$ cat config.mk
export PLATFORM = asap7
export DESIGN_NAME = hazard_stall_unit
export DESIGN_NICKNAME = d
export VERILOG_FILES = /design/src/rtl/pipeline_ctrl_pkg.sv /design/src/rtl/reg_hazard_match.sv /design/src/rtl/hazard_stall_unit.sv
export SDC_FILE = /design/constraint.sdc
export NUM_CORES = 1
export LEC_CHECK = 0
export BUFFER_PORTS_ARGS = -buffer_cell BUFx2_ASAP7_75t_R
export CORE_MARGIN = 1.2
export CORE_UTILIZATION = 39
export CORNER = BC
export DETAILED_ROUTE_END_ITERATION = 10
export PLACE_DENSITY = 0.65
export SLEW_MARGIN = 30
export SYNTH_ARGS = -nofsm -noshare
export SYNTH_HDL_FRONTEND = slang
export SYNTH_SLANG_ARGS = --single-unit
export TNS_END_PERCENT = 100
$ cat constraint.sdc
# times in ps, capacitances in fF
create_clock -name CLK -period 230 [get_ports CLK]
set_input_delay 11.5 -clock CLK [delete_from_list [all_inputs] [get_ports CLK]]
set_output_delay 11.5 -clock CLK [all_outputs]
set_load 1 [all_outputs]
$ cat src/rtl/pipeline_ctrl_pkg.sv
// Shared pipeline-control definitions for the RV32IM 5-stage pipeline.
// Contents:
//   div_state_e          - divide-occupancy FSM encoding (RUN / DIV_WAIT)
//   DIV_LATENCY_DEFAULT  - default number of cycles a DIV/REM spends in EXE
//   NOP_INSN             - instruction word that flush/bubble consumers load
package pipeline_ctrl_pkg;

    typedef enum logic {
        ST_RUN      = 1'b0,
        ST_DIV_WAIT = 1'b1
    } div_state_e;

    localparam int DIV_LATENCY_DEFAULT = 32;

    // addi x0, x0, 0
    localparam logic [31:0] NOP_INSN = 32'h00000013;

endpackage

$ cat src/rtl/reg_hazard_match.sv
// x0-aware register dependency compare.
// Ports:
//   id_addr  in  5  source register of the instruction in ID
//   id_use   in  1  the ID instruction actually reads id_addr
//   exe_addr in  5  destination register of the instruction in EXE
//   hit      out 1  ID depends on the EXE result (never for x0)
module reg_hazard_match
    import pipeline_ctrl_pkg::*;
(
    input  logic [4:0] id_addr,
    input  logic       id_use,
    input  logic [4:0] exe_addr,
    output logic       hit
);

    // x0 is hardwired to zero, so writes to it create no dependency.
    assign hit = id_use && (id_addr == exe_addr) && (exe_addr != 5'd0);

endmodule

$ cat src/rtl/hazard_stall_unit.sv
// Stall / flush / bubble controller for the RV32IM 5-stage pipeline.
// Decides when the pipeline must wait rather than forward: load-use hazards,
// multi-cycle divide occupancy of EXE, memory wait states and taken branches.
// Ports:
//   CLK, RESET                 clock (rising edge), async active-low reset
//   ADDR1/ADDR2, USE1/USE2     ID source registers and their use qualifiers
//   EXE_ADDR, EXE_MEM_READ     EXE destination register, EXE is a load
//   EXE_DIV                    EXE holds a DIV/DIVU/REM/REMU
//   BRANCH_TAKEN               EXE resolved a taken branch/jump
//   INST_MEM_BUSY/DATA_MEM_BUSY memory wait states
//   *_STALL, IF_ID_FLUSH, *_BUBBLE  per-register pipeline controls
//   DIV_BUSY                   divide FSM is in DIV_WAIT
//   STALL_COUNT                cycles with PC_STALL high since reset
module hazard_stall_unit
    import pipeline_ctrl_pkg::*;
#(
    parameter int DIV_LATENCY = DIV_LATENCY_DEFAULT,
    parameter int PERF_WIDTH  = 32
) (
    input  logic                  CLK,
    input  logic                  RESET,
    input  logic [4:0]            ADDR1,
    input  logic [4:0]            ADDR2,
    input  logic                  USE1,
    input  logic                  USE2,
    input  logic [4:0]            EXE_ADDR,
    input  logic                  EXE_MEM_READ,
    input  logic                  EXE_DIV,
    input  logic                  BRANCH_TAKEN,
    input  logic                  INST_MEM_BUSY,
    input  logic                  DATA_MEM_BUSY,
    output logic                  PC_STALL,
    output logic                  IF_ID_STALL,
    output logic                  ID_EXE_STALL,
    output logic                  EXE_MEM_STALL,
    output logic                  MEM_WB_STALL,
    output logic                  IF_ID_FLUSH,
    output logic                  ID_EXE_BUBBLE,
    output logic                  EXE_MEM_BUBBLE,
    output logic                  DIV_BUSY,
    output logic [PERF_WIDTH-1:0] STALL_COUNT
);

    localparam int CNT_W = (DIV_LATENCY > 2) ? $clog2(DIV_LATENCY) : 1;
    // The RUN cycle that launches the divide is the first stall cycle, so the
    // wait counter covers the remaining DIV_LATENCY-2 stall cycles.
    localparam logic [CNT_W-1:0] CNT_LOAD = CNT_W'(DIV_LATENCY - 2);

    div_state_e            state_q, state_d;
    logic [CNT_W-1:0]      cnt_q, cnt_d;
    logic [PERF_WIDTH-1:0] stall_count_q, stall_count_d;

    logic [1:0][4:0] id_addr;
    logic [1:0]      id_use;
    logic [1:0]      match;

    assign id_addr = {ADDR2, ADDR1};
    assign id_use  = {USE2, USE1};

    generate
        for (genvar gi = 0; gi < 2; gi++) begin : g_match
            reg_hazard_match u_match (
                .id_addr  (id_addr[gi]),
                .id_use   (id_use[gi]),
                .exe_addr (EXE_ADDR),
                .hit      (match[gi])
            );
        end
    endgenerate

    logic load_use;
    logic div_stall;
    // Raw control vector: {pc, if_id, id_exe, exe_mem, mem_wb stalls,
    //                      if_id flush, id_exe bubble, exe_mem bubble}
    logic [7:0] ctrl;

    assign load_use  = EXE_MEM_READ && (match != 2'b00);
    assign div_stall = ((state_q == ST_RUN) && EXE_DIV) ||
                       ((state_q == ST_DIV_WAIT) && (cnt_q != '0));

    always_comb begin
        state_d = state_q;
        cnt_d   = cnt_q;
        ctrl    = 8'b0;

        if (DATA_MEM_BUSY) begin
            // Freeze everything, including the divide FSM.
            ctrl = 8'b1111_1000;
        end else begin
            unique case (state_q)
                ST_RUN: begin
                    if (EXE_DIV) begin
                        state_d = ST_DIV_WAIT;
                        cnt_d   = CNT_LOAD;
                    end
                end
                ST_DIV_WAIT: begin
                    if (cnt_q == '0) begin
                        state_d = ST_RUN;
                    end else begin
                        cnt_d = cnt_q - CNT_W'(1);
                    end
                end
                default: state_d = ST_RUN;
            endcase

            if (div_stall) begin
                ctrl = 8'b1110_0001;
            end else if (BRANCH_TAKEN) begin
                // The squashed instruction cannot hazard, so flush wins.
                ctrl = 8'b0000_0110;
            end else if (load_use || INST_MEM_BUSY) begin
                ctrl = 8'b1100_0010;
            end
        end
    end

    // Controls are held inactive for as long as reset is asserted.
    assign {PC_STALL, IF_ID_STALL, ID_EXE_STALL, EXE_MEM_STALL, MEM_WB_STALL,
            IF_ID_FLUSH, ID_EXE_BUBBLE, EXE_MEM_BUBBLE} = RESET ? ctrl : 8'b0;
    assign DIV_BUSY    = RESET && (state_q == ST_DIV_WAIT);
    assign STALL_COUNT = stall_count_q;

    always_comb begin
        stall_count_d = stall_count_q;
        if (PC_STALL) begin
            stall_count_d = stall_count_q + PERF_WIDTH'(1);
        end
    end

    always_ff @(posedge CLK or negedge RESET) begin
        if (!RESET) begin
            state_q       <= ST_RUN;
            cnt_q         <= '0;
            stall_count_q <= '0;
        end else begin
            state_q       <= state_d;
            cnt_q         <= cnt_d;
            stall_count_q <= stall_count_d;
        end
    end

endmodule

==> results of run 1 <==
[where the power goes]
part | internal, mW | switching [mW] | leakage [nW]
Combinational | 0.253 | 0.204 | 17.8
Sequential | 0.316 | 0.0485 | 4.59
Clock | 0.0811 | 0.0851 | 0.663
[per-layer routing]
metal  part of all wire  GRT usage  vias up
M4                 0.11     0.0351       28
M7                    0          0        -
M6                    0          0        0
M3                 0.49      0.119      102
M2                 0.37      0.115     1237
M5                0.036     0.0163        0
M1                    -          -      925
[repair_timing]
| action | 4_1_cts | 5_1_grt |
|---|---|---|
| hold buffers | 5 | 0 |
| endpoints found under the setup margin | 2 | 2 |
| setup buffers | 5 | 1 |
| cloned | 0 | 0 |
| endpoints found under the hold margin | 19 | 0 |
| pin swaps | 0 | 1 |
[kinds of logic (layout without fill, tap and decap cells)]
| group | Yosys count | after routing | synth area share |
|---|---|---|---|
| simple gates | 70 | 70 | 0.210 |
| buf+inv | 48 | 138 | 0.0746 |
| xor+xnor | 38 | 38 | 0.190 |
| flops | 38 | 38 | 0.444 |
| compound gates | 23 | 23 | 0.0795 |
| other cells | 1 | 38 | 0.00135 |
[flip-flops by register name, indices dropped and copies added (netlist names)]
signal / flops
cnt_q: 5
STALL_COUNT: 32
state_q: 1
[worst max-delay path, stage by stage (launching register included)]
cell,delay [ps]
DFFASRHQNx1,49
AND5x2,28
OAI21x1,12
AND2x2,19
AOI221x1,14
BUFx3,21
BUFx3,16
OR4x1,27
XNOR2x2,21
[worst max-delay path by stage]
stage                     slack, ps                       start  cells past startpoint                     endpoint
after global placement           13        cnt_q[2]$_DFFE_PN0P_                      7   STALL_COUNT[4]$_DFFE_PN0P_
after floorplan                   5  STALL_COUNT[5]$_DFFE_PN0P_                      5  STALL_COUNT[31]$_DFFE_PN0P_
after global routing            0.4        cnt_q[3]$_DFFE_PN0P_                      7                  IF_ID_STALL
after CTS                         7        cnt_q[1]$_DFFE_PN0P_                      7                     PC_STALL
final                            10        cnt_q[3]$_DFFE_PN0P_                      8   STALL_COUNT[7]$_DFFE_PN0P_
after detailed placement         10        cnt_q[2]$_DFFE_PN0P_                      7   STALL_COUNT[4]$_DFFE_PN0P_
[through the flow]
step                       util  power, mW  cell area, um^2  std cells  worst slack [ps]
after floorplan               -      0.673             34.1        255              4.58
after global placement    0.512      0.811             41.4        392              12.6
after detailed placement  0.512      0.815             41.4        392              9.62
after CTS                 0.532      0.995             43.0        410              7.44
after global routing      0.533       1.03             43.1        411             0.429
final                     0.533      0.987             43.1        411              10.1
[layout by cell type, fill, tap and decap left out, drive strengths merged, types with 4 or more instances in the layout]
| master | n |
|---|---|
| BUF | 97 |
| INV | 41 |
| DFFASRHQN | 38 |
| TIEHI | 38 |
| XNOR2 | 38 |
| OR3 | 20 |
| OR4 | 16 |
| AND2 | 14 |
| OR5 | 8 |
| OA21 | 7 |
| OAI21 | 5 |
| AO21 | 4 |
| OR2 | 4 |
[final cells by class]
type                       count  area (um^2)
tie                           38         1.66
clock buffer                   7        0.773
multi-input combinational    131         15.6
timing repair buffer          90         6.93
inverter                      40         1.75
sequential                    38         14.4
fill                         456         37.7
clock inverter                 1       0.0875
tap                           66         1.92
[cell usage after synthesis]
library cell,number
BUFx4f,1
OR4x1,16
OA21x2,7
XNOR2x1,6
AND5x2,1
OR2x2,4
AO32x1,1
OR5x1,8
NAND2x1,3
BUFx2,4
INVx1,40
AND2x2,14
AOI221x1,1
AOI21x1,2
AOI22x1,1
AND3x1,2
BUFx3,3
OA211x2,2
XNOR2x2,32
OR3x1,20
AND4x1,2
OAI21x1,5
AO21x1,4
DFFASRHQNx1,38
TIEHIx1,1
==> reports/results.ini, run 1 <==
[routing]
drc=0
drt-initial-drc-count=44
routed_wl_um=614
m3WireLength_um=298
route.vias.total=2292
drt-m2-wl_um=228
dr.pass1.iters=3
routed-wl-m4_um=65
wire_per_inst_um=1.49
ant_nets=0
via_per_inst=5.58

[yosys]
yosysSeqAreaShare=0.444
syn-cell-area_um2=32.5
synth_top_area_frac=0.444
synth_warnings=1
yosys.area.top_type=DFFASRHQNx1
syn_area_per_cell_um2=0.149
ys_seq_elements=38
synthCells=218
synth_area_leaders=DFFASRHQNx1, XNOR2x2, INVx1, OR3x1, OR4x1
yosysUniqueCellTypes=25

[setup_path]
critPathRequiredTime_ps=257
critPathMaxFanout=4
path_class=reg -> reg
r2r_cells=8
timing.critical_path.arrival_ps=247
end_kind=flop
reg2reg_from=cnt_q[3]$_DFFE_PN0P_
worstSetupStartpointType=flop
worst-r2r-setup-slack_ps=10
r2r_end=STALL_COUNT[7]$_DFFE_PN0P_

[die]
fp.dieArea_um2=133
core_area_um2=80.8
fp.dieH_um=11.5
die_w_um=11.5
placementRows=33
initial_utilization=0.402
io-pin-count=65

[placed_design]
gp_congestion=0.530
dpl.hpwl_um=487
port_buffers=64

[timing]
min_period_over_period=0.956
clock_skew_ps=3.49
slew_headroom=0.687
setup_viol=0
hold-worst-slack_ps=5.37
rsz0062_at_grt=false
period_minus_slack_ps=220
fmax_mhz=4550
setup_tns_ps=0
maxSlewViolCount=0
hold_viol=0
worstMarginPinSlew_ps=100

[clocking]
cts_root_buf=BUFx2
clock_path_buffers=2
htreeDepth=2
clock_sink_count=38
numCtsBuffers=5
cts_tree=done
clkTransAtPathRegs_ps=26
cts_resized=0
insertion_delay_ps=39

[global_routing]
grt_start_max_net_pins=44
grt_usage=0.0585
grt_pass1_vias=2349
grt_first_pass_wirelength_um=1040
overflow=0

[run]
drv_cap=0

[final_layout]
drive_above_1_share=0.458
layout.nets=368
antenna-diode-count=0
area_delta_synth_final_pct=32.8

[pwr]
powerDensity_nw_per_um2=22900
vdd_drop_max_mv=5.08
p_leak_nw=23.0

[outcome]
status=complete, no violations

[hold_path]
holdCritPathClass=in -> async

Power figures use the tool's default switching activity.
==> run 2: changes to the inputs <==
--- a/config.mk
+++ b/config.mk
@@ -6,7 +6,7 @@
 export NUM_CORES = 1
 export LEC_CHECK = 0
 export BUFFER_PORTS_ARGS = -buffer_cell BUFx2_ASAP7_75t_R
-export CORE_MARGIN = 1.2
+export CORE_MARGIN = 1
 export CORE_UTILIZATION = 39
 export CORNER = BC
 export DETAILED_ROUTE_END_ITERATION = 10
==> reports/results.ini, run 2 (synthesis gave the netlist of run 1 again) <==
[timing]
setup_tns_ps=0
hold-worst-slack_ps=6.22
rsz0062_at_grt=false
slew_headroom=0.698
clock_skew_ps=4.12
period_minus_slack_ps=223
min_period_over_period=0.971
maxSlewViolCount=0
setup_viol=0
worstMarginPinSlew_ps=96.6
hold_viol=0
fmax_mhz=4480

[setup_path]
crit_top_cell=BUFx3
critPathRequiredTime_ps=258
worstSetupStartpointType=flop
critPathTopFamily=simple AND/OR/NAND/NOR gates
timing.critical_path.arrival_ps=251
cpPeakStageDelay_ps=55
path_class=reg -> reg
timing.critical_path.buf_inv=2
worstPathCellList=AND5x2 > OAI21x1 > AND2x2 > AOI221x1 > BUFx3 > BUFx3 > OR4x1 > XNOR2x2
cpMaxStageDelayCell=DFFASRHQNx1
critPathMaxFanout=5
end_kind=flop

[final_layout]
stdcell_area_um2=42.6
area_delta_synth_final_pct=31.2
final_core_util=0.527
final_cell_mix=BUFx2, INVx1, DFFASRHQNx1, TIEHIx1, XNOR2x2
antenna-diode-count=0
largest_reg_flops=32
drive_above_1_share=0.456
layout_commonest_cell=BUFx2
layout.nets=365

[clocking]
clock_sink_count=38
htreeDepth=2
cts_root_buf=BUFx2
clock_path_buffers=2
cts_tree=done
insertion_delay_ps=39
clkTransAtPathRegs_ps=27
numCtsBuffers=5

[pwr]
intPower_uw=603
pwr-share-seq=0.392
p_sw_frac=0.356
clkPwrFrac=0.135
fin_total_pwr_uw=938
switchingPower_uw=334
vdd_drop_max_mv=4.32
pwr-share-comb=0.474
p_leak_nw=22.6
powerDensity_nw_per_um2=22000

[die]
initial_utilization=0.402
fp.dieH_um=11.1
io-pin-count=65
die_w_um=11.1
placementRows=33
core_area_um2=80.8
fp.dieArea_um2=124

[global_routing]
grt_start_max_net_pins=44
grt_usage=0.0626
overflow=0
grt_pass1_vias=2290
grt_first_pass_wirelength_um=1020

[placed_design]
gp_congestion=0.526
dpl.hpwl_um=481
port_buffers=64
placed_cell_area_um2=41.3

[routing]
routed_wl_um=614
routed-wl-m4_um=68
dr.pass1.iters=2
drt-m2-wl_um=222
ant_nets=0
via_per_inst=5.74
drt-initial-drc-count=46
m3WireLength_um=298
wire_per_inst_um=1.50
drc=0
route.vias.total=2340

[hold_path]
holdCritPathClass=in -> async

[outcome]
status=complete, no violations

[run]
drv_cap=0

==> run 2: per-stage QoR <==
stage	instances	setup slack, ps
after floorplan	255	4.58
after global placement	391	12.6
after detailed placement	391	9.68
after CTS	407	6.83
after global routing	408	1.29
final	408	6.66
==> run 2: repair_timing <==
action                                 in CTS  in global routing
gates resized for setup                     0                  1
endpoints found under the hold margin      22                  0
setup endpoints to repair                   2                  2
pin swaps                                   0                  1
setup buffers                               3                  1
hold buffers                                5                  0
==> run 2: final cells by class <==
class / instances / area (um^2)
Fill cell: 454 / 38.2
Multi-Input combinational cell: 131 / 15.6
Sequential cell: 38 / 14.4
Timing Repair Buffer: 87 / 6.66
Tap cell: 66 / 1.92
Inverter: 40 / 1.76
Tie cell: 38 / 1.66
Clock buffer: 7 / 0.510
Clock inverter: 1 / 0.0729
==> run 2: path summary, 6_finish.rpt <==
| kind | from | end | slack [ps] | cells after the start |
|---|---|---|---|---|
| worst max-delay path | cnt_q[3]$_DFFE_PN0P_ | STALL_COUNT[7]$_DFFE_PN0P_ | 7 | 8 |
| worst min-delay path | RESET | state_q$_DFFE_PN0N_ | 6 | 3 |
| worst max register to register | cnt_q[3]$_DFFE_PN0P_ | STALL_COUNT[7]$_DFFE_PN0P_ | 7 | 8 |
| worst min register to register | STALL_COUNT[28]$_DFFE_PN0P_ | STALL_COUNT[28]$_DFFE_PN0P_ | 46 | 2 |
| max in group asynchronous | RESET | STALL_COUNT[28]$_DFFE_PN0P_ | 195 | 3 |
| min in group CLK | DATA_MEM_BUSY | cnt_q[0]$_DFFE_PN0P_ | 9 | 4 |
==> run 2: power groups by stage <==
stage	sequential, mW	combinational, mW	clock [mW]
2_1_floorplan	0.382	0.291	0
3_3_place_gp	0.375	0.430	0
3_5_place_dp	0.376	0.434	0
4_1_cts	0.367	0.446	0.129
5_1_grt	0.371	0.466	0.136
6_report	0.367	0.444	0.126
==> run 2: worst min-delay path: stages <==
cell and delay [ps]:
BUFx2 10, BUFx2 14, BUFx3 40
==> run 2: per-layer routing <==
layer	share of wire	vias up	global-route usage
M1	-	920	-
M2	0.36	1277	0.127
M3	0.49	112	0.124
M4	0.11	31	0.0340
M5	0.041	0	0.0217
M6	0	0	0
M7	0	-	0
